===== config.mk =====
export PLATFORM = ihp-sg13g2
export DESIGN_NAME = ro_trng_ctrl
export DESIGN_NICKNAME = d
export VERILOG_FILES = /design/src/rtl/ro_trng_pkg.sv /design/src/rtl/ro_trng_ctrl_sync.sv /design/src/rtl/ro_trng_ctrl.sv
export SDC_FILE = /design/constraint.sdc
export NUM_CORES = 1
export LEC_CHECK = 0
export CAP_MARGIN = 10
export CORE_ASPECT_RATIO = 1.75
export CORE_MARGIN = 24
export CORE_UTILIZATION = 60
export DETAILED_ROUTE_END_ITERATION = 16
export DONT_BUFFER_PORTS = 1
export PLACE_DENSITY = 0.79
export SYNTH_ARGS = -nofsm -noshare
export SYNTH_HDL_FRONTEND = slang
export SYNTH_HIERARCHICAL = 1
export SYNTH_SLANG_ARGS = --single-unit

===== constraint.sdc =====
create_clock -name clk -period 2.4 [get_ports clk]
set_input_delay 0.12 -clock clk [delete_from_list [all_inputs] [get_ports clk]]
set_output_delay 0.12 -clock clk [all_outputs]
set_load 0.05 [all_outputs]

===== src/rtl/ro_trng_pkg.sv =====
// Shared types and helpers for the ring-oscillator TRNG controller.
package ro_trng_pkg;

    typedef enum logic [2:0] {
        ST_IDLE    = 3'd0,
        ST_WARMUP  = 3'd1,
        ST_COLLECT = 3'd2,
        ST_HOLD    = 3'd3,
        ST_FAIL    = 3'd4
    } state_t;

    // Bits needed for a counter that must hold values 0..max_val.
    function automatic int unsigned cnt_w(input int unsigned max_val);
        return $clog2(max_val + 1);
    endfunction

endpackage


===== src/rtl/ro_trng_ctrl_sync.sv =====
// Reusable two-flop synchroniser for a single asynchronous bit.
module sync_2ff (
    input  logic i_clk,
    input  logic i_rst,
    input  logic i_d,
    output logic o_q
);

    logic r_meta;
    logic r_sync;

    // First flop may go metastable; second flop gives it a full cycle to settle.
    always_ff @(posedge i_clk or posedge i_rst) begin
        if (i_rst) begin
            r_meta <= 1'b0;
            r_sync <= 1'b0;
        end else begin
            r_meta <= i_d;
            r_sync <= r_meta;
        end
    end

    assign o_q = r_sync;

endmodule


===== src/rtl/ro_trng_ctrl.sv =====
// Ring-oscillator TRNG controller: oscillator gating, sampling, von Neumann
// correction, repetition-count health test and word packing onto a stream port.
module ro_trng_ctrl
    import ro_trng_pkg::*;
#(
    parameter int unsigned WIDTH      = 8,
    parameter int unsigned SAMPLE_DIV = 16,
    parameter int unsigned WARMUP     = 256,
    parameter int unsigned RCT_LIMIT  = 32
) (
    input  logic             clk,
    input  logic             rst,
    input  logic             en,
    input  logic             ro_in,
    output logic             ro_en,
    output logic [WIDTH-1:0] out_data,
    output logic             out_valid,
    input  logic             out_ready,
    output logic             health_fail
);

    localparam int unsigned WARM_W = cnt_w(WARMUP);
    localparam int unsigned DIV_W  = cnt_w(SAMPLE_DIV);
    localparam int unsigned BIT_W  = cnt_w(WIDTH);
    localparam int unsigned REP_W  = cnt_w(RCT_LIMIT);

    state_t             r_state;
    state_t             w_next_state;

    logic               w_ro_sync;
    logic [WARM_W-1:0]  r_warm_cnt;
    logic [DIV_W-1:0]   r_div_cnt;
    logic               r_pair_flag;
    logic               r_first_bit;
    logic               r_prev_sample;
    logic [BIT_W-1:0]   r_bit_cnt;
    logic [REP_W-1:0]   r_rep_cnt;
    logic [WIDTH-1:0]   r_word;
    logic [WIDTH-1:0]   r_out_data;
    logic               r_out_valid;
    logic               r_ro_en;
    logic               r_health_fail;

    logic               w_warm_done;
    logic               w_strobe;
    logic               w_emit;
    logic               w_word_done;
    logic [REP_W-1:0]   w_rep_next;
    logic               w_rct_trip;
    logic               w_xfer;
    logic [WIDTH-1:0]   w_word_next;

    sync_2ff u_sync (
        .i_clk (clk),
        .i_rst (rst),
        .i_d   (ro_in),
        .o_q   (w_ro_sync)
    );

    assign w_warm_done = (r_state == ST_WARMUP)  && (r_warm_cnt == WARM_W'(WARMUP - 1));
    assign w_strobe    = (r_state == ST_COLLECT) && (r_div_cnt == DIV_W'(SAMPLE_DIV - 1));
    // A pair emits its first sample only when the two samples differ.
    assign w_emit      = w_strobe && r_pair_flag && (r_first_bit != w_ro_sync);
    assign w_word_done = w_emit && (r_bit_cnt == BIT_W'(WIDTH - 1));
    assign w_rct_trip  = w_strobe && (w_rep_next == REP_W'(RCT_LIMIT));
    assign w_xfer      = (r_state == ST_HOLD) && r_out_valid && out_ready;

    // Repetition count for the current strobe; a zero count means no previous sample yet.
    always_comb begin
        w_rep_next = REP_W'(1);
        if ((r_rep_cnt != '0) && (w_ro_sync == r_prev_sample)) begin
            if (r_rep_cnt == REP_W'(RCT_LIMIT)) begin
                w_rep_next = r_rep_cnt;
            end else begin
                w_rep_next = r_rep_cnt + REP_W'(1);
            end
        end
    end

    // Word with the emitted bit placed at the current bit index.
    always_comb begin
        w_word_next = r_word;
        for (int unsigned i = 0; i < WIDTH; i++) begin
            if (r_bit_cnt == BIT_W'(i)) begin
                w_word_next[i] = r_first_bit;
            end
        end
    end

    // State register.
    always_ff @(posedge clk or posedge rst) begin
        if (rst) begin
            r_state <= ST_IDLE;
        end else begin
            r_state <= w_next_state;
        end
    end

    // Next-state logic; dropping en wins over every other transition.
    always_comb begin
        w_next_state = r_state;
        if (!en) begin
            w_next_state = ST_IDLE;
        end else begin
            case (r_state)
                ST_IDLE:    w_next_state = ST_WARMUP;
                ST_WARMUP:  if (w_warm_done) w_next_state = ST_COLLECT;
                ST_COLLECT: begin
                    if (w_rct_trip) begin
                        w_next_state = ST_FAIL;
                    end else if (w_word_done) begin
                        w_next_state = ST_HOLD;
                    end
                end
                ST_HOLD:    if (w_xfer) w_next_state = ST_COLLECT;
                ST_FAIL:    w_next_state = ST_FAIL;
                default:    w_next_state = ST_IDLE;
            endcase
        end
    end

    // Counters, corrector, health state, packer and registered outputs.
    always_ff @(posedge clk or posedge rst) begin
        if (rst) begin
            r_warm_cnt    <= '0;
            r_div_cnt     <= '0;
            r_pair_flag   <= 1'b0;
            r_first_bit   <= 1'b0;
            r_prev_sample <= 1'b0;
            r_bit_cnt     <= '0;
            r_rep_cnt     <= '0;
            r_word        <= '0;
            r_out_data    <= '0;
            r_out_valid   <= 1'b0;
            r_ro_en       <= 1'b0;
            r_health_fail <= 1'b0;
        end else begin
            r_ro_en       <= (w_next_state == ST_WARMUP) || (w_next_state == ST_COLLECT) ||
                             (w_next_state == ST_HOLD);
            r_health_fail <= (w_next_state == ST_FAIL);

            if ((w_next_state == ST_IDLE) || (w_next_state == ST_FAIL)) begin
                // Abort or health trip: everything in flight is discarded.
                r_warm_cnt    <= '0;
                r_div_cnt     <= '0;
                r_pair_flag   <= 1'b0;
                r_first_bit   <= 1'b0;
                r_prev_sample <= 1'b0;
                r_bit_cnt     <= '0;
                r_rep_cnt     <= '0;
                r_word        <= '0;
                r_out_data    <= '0;
                r_out_valid   <= 1'b0;
            end else begin
                case (r_state)
                    ST_IDLE: begin
                        r_warm_cnt <= '0;
                    end
                    ST_WARMUP: begin
                        if (w_warm_done) begin
                            r_warm_cnt  <= '0;
                            r_div_cnt   <= '0;
                            r_pair_flag <= 1'b0;
                            r_bit_cnt   <= '0;
                            r_rep_cnt   <= '0;
                            r_word      <= '0;
                        end else begin
                            r_warm_cnt <= r_warm_cnt + WARM_W'(1);
                        end
                    end
                    ST_COLLECT: begin
                        if (w_strobe) begin
                            r_div_cnt     <= '0;
                            r_pair_flag   <= ~r_pair_flag;
                            r_prev_sample <= w_ro_sync;
                            r_rep_cnt     <= w_rep_next;
                            if (!r_pair_flag) begin
                                r_first_bit <= w_ro_sync;
                            end
                            if (w_emit) begin
                                r_word    <= w_word_next;
                                r_bit_cnt <= r_bit_cnt + BIT_W'(1);
                            end
                            if (w_word_done) begin
                                r_out_data  <= w_word_next;
                                r_out_valid <= 1'b1;
                            end
                        end else begin
                            r_div_cnt <= r_div_cnt + DIV_W'(1);
                        end
                    end
                    ST_HOLD: begin
                        // Repetition history survives the hand-off; the pairing restarts.
                        if (w_xfer) begin
                            r_out_valid <= 1'b0;
                            r_div_cnt   <= '0;
                            r_pair_flag <= 1'b0;
                            r_bit_cnt   <= '0;
                            r_word      <= '0;
                        end
                    end
                    default: begin
                    end
                endcase
            end
        end
    end

    assign ro_en       = r_ro_en;
    assign out_data    = r_out_data;
    assign out_valid   = r_out_valid;
    assign health_fail = r_health_fail;

endmodule

==> flow_summary.json <==
{
  "slew_headroom_pct": 83.1,
  "vias": 2209,
  "root_buffer": "buf_4",
  "cp-end-kind": "flop",
  "p_leak_nw": 183,
  "start_util_pct": 62.9,
  "place_hpwl_um": 5920,
  "fin_area_um2": 5000,
  "gp_congestion": 0.463,
  "worstPathRequired_ps": 2510,
  "tns_ps": 0,
  "io_buffers": 0,
  "path_clk_slew_ps": 50,
  "hold_path_class": "in2reg",
  "power.total_mw": 1.47,
  "yosys-top-cells-area": "dfrbpq_1 (50%), o21ai_1 (6.6%), nand2_1 (5.4%)",
  "num_rows": 30,
  "worst_slack_ps": 602,
  "drt_iter0_markers": 169,
  "fin_nets": 336,
  "synth-seq-area-share_pct": 50.1,
  "peakVddDrop_mv": 3.20,
  "setup_violations": 0,
  "clock_latency_ps": 230,
  "max_freq_mhz": 556,
  "die_h_um": 166,
  "status": "complete, no violations",
  "gr-usage-all-layers_pct": 5.85,
  "stdcell_count": 336,
  "grt_pass1_wl_um": 13100,
  "antenna_found_initial": 0,
  "viasPerCell": 6.57,
  "drv_fanout": 0,
  "tightest_slew_ps": 424,
  "place_inst": 317,
  "drc": 0,
  "rsz0062_at_grt": "no",
  "post-route-min-period_ps": 1800,
  "hold_slack_ps": 53.0,
  "syn_nets": 316,
  "report.final.slew_viol_count": 0,
  "hold_viol_final": 0,
  "cp_max_fo": 8,
  "clk_path_buf_depth": 2,
  "coreArea_um2": 7620,
  "worstSetupStartpointType": "flop",
  "synth_top_area_cell": "dfrbpq_1",
  "cap_violations": 0,
  "overflow": 0,
  "htree_levels": 3,
  "arrival_ps": 1910,
  "place_area_um2": 4790,
  "ys_types": 34,
  "syn_inst": 311,
  "cts_tree": "done",
  "fin_skew_ps": 6.12,
  "clock-sinks": 49,
  "criticalPathCategory": "reg2reg",
  "fillerInstances": 389,
  "synth_area_um2": 4800,
  "grt_start_max_net_pins": 9,
  "die_area_um2": 19200,
  "postRouteAntennaNets": 0,
  "syn_area_per_cell_um2": 15.4,
  "routedWlPerCell_um": 22.8,
  "pre_cts_ws_ps": 644,
  "taps": 0,
  "areaGrowthSynthToFinish_pct": 4.35,
  "min_period_over_period_pct": 74.9,
  "first_pass_iters": 4,
  "cts_setup_buffers": 0,
  "p_per_area_nw_per_um2": 293,
  "die_x_um": 116,
  "pin_count": 16,
  "antennaDiodeCount": 0,
  "final_util_pct": 65.7,
  "drive_above_1_share_pct": 5.95,
  "ys_warn_count": 4,
  "numCtsBuffers": 9,
  "cts_resized": 0,
  "ys_ff_latch": 49,
  "grt_pass1_vias": 2121,
  "synth_top_area_share_pct": 50.1,
  "wirelength_um": 7670
}
[per-layer routing]
metal	wire length, um	GRT usage [%]	vias up
Metal4	325	0	0
Metal5	0	0	-
Metal2	4560	17.3	979
Metal1	-	-	1159
Metal3	2780	7.34	71
[layout by cell type, fill, tap and decap left out, types with 3 or more instances in the layout]
cell / n
dfrbpq_1: 49
nand2_1: 36
o21ai_1: 35
inv_1: 33
nor2_1: 30
nand3_1: 27
buf_1: 19
nand4_1: 15
nor3_1: 11
a21oi_1: 11
a22oi_1: 10
buf_4: 9
nor2b_1: 8
and2_1: 7
mux2_1: 7
a21oi_2: 3
dlygate4sd3_1: 3
[cell families (layout without fill, tap and decap cells)]
| group | count (synthesis) | count (layout) | synth area share (%) |
|---|---|---|---|
| and+or+nand+nor | 149 | 149 | 27.4 |
| AOI/OAI and AO/OA | 62 | 62 | 12.7 |
| DFF | 49 | 49 | 50.1 |
| buffers and inverters | 41 | 66 | 6.32 |
| muxes | 7 | 7 | 2.65 |
| xor gates and xnor gates | 3 | 3 | 0.908 |
[worst max-delay path: stages, from the launching register on]
cell,delay (ps)
dfrbpq_1,350
nor2_1,120
nand4_1,380
a21oi_2,200
a21oi_2,170
buf_1,170
a21oi_2,200
o21ai_1,90
[power breakdown]
part | total [mW] | switching [mW] | internal (mW)
Combinational | 0.0368 | 0.0259 | 0.0108
Clock | 0.324 | 0.177 | 0.147
Sequential | 1.11 | 0.00450 | 1.10
[worst paths after layout]
| path | startpoint | to | slack, ps | cells after the start |
|---|---|---|---|---|
| max in group asynchronous | rst | r_warm_cnt[5] | 1580 | 4 |
| hold / removal | en | r_state[1] | 50 | 2 |
| setup / recovery | health_fail | r_word[1] | 600 | 7 |
| hold reg to reg | u_sync/r_meta | u_sync/o_q | 200 | 0 |
| min in group asynchronous | rst | r_rep_cnt[0] | 140 | 1 |
| setup reg to reg | health_fail | r_word[1] | 600 | 7 |
[flip-flops by register name, summed over array words and instances (netlist names), 2 cells and up]
signal / cells
out_data: 8
r_word: 7
r_bit_cnt: 4
r_rep_cnt: 6
r_state: 2
r_warm_cnt: 9
r_div_cnt: 5
[area by class of cell]
| cell class | count | area [um^2] | area share, % |
|---|---|---|---|
| sequential | 49 | 2400 | 48.0 |
| clock buffer | 9 | 131 | 2.61 |
| clock inverter | 7 | 38.1 | 0.761 |
| multi-input combinational | 221 | 2090 | 41.8 |
| inverter | 28 | 156 | 3.12 |
| timing repair buffer | 22 | 187 | 3.73 |
[synth_stat cells]
master and number:
a21o_1 2, a21oi_1 11, a21oi_2 3, a221oi_1 1
a22oi_1 10, and2_1 7, and3_2 1, and4_1 1
buf_1 6, buf_2 3, buf_4 2, buf_8 2
dfrbpq_1 49, inv_1 26, inv_2 2, mux2_1 7
nand2_1 36, nand2_2 1, nand2b_1 2, nand2b_2 1
nand3_1 27, nand3b_1 1, nand4_1 15, nor2_1 30
nor2_2 2, nor2b_1 8, nor3_1 11, nor4_1 2
nor4_2 1, o21ai_1 35, or3_1 2, or4_1 1
xnor2_1 1, xor2_1 2
[repair_timing]
item | CTS | global route
hold buffers | 2 | 1
endpoints found under the hold margin | 2 | 2
setup endpoints to repair | 0 | 0
(Power assumes the default switching activity.)
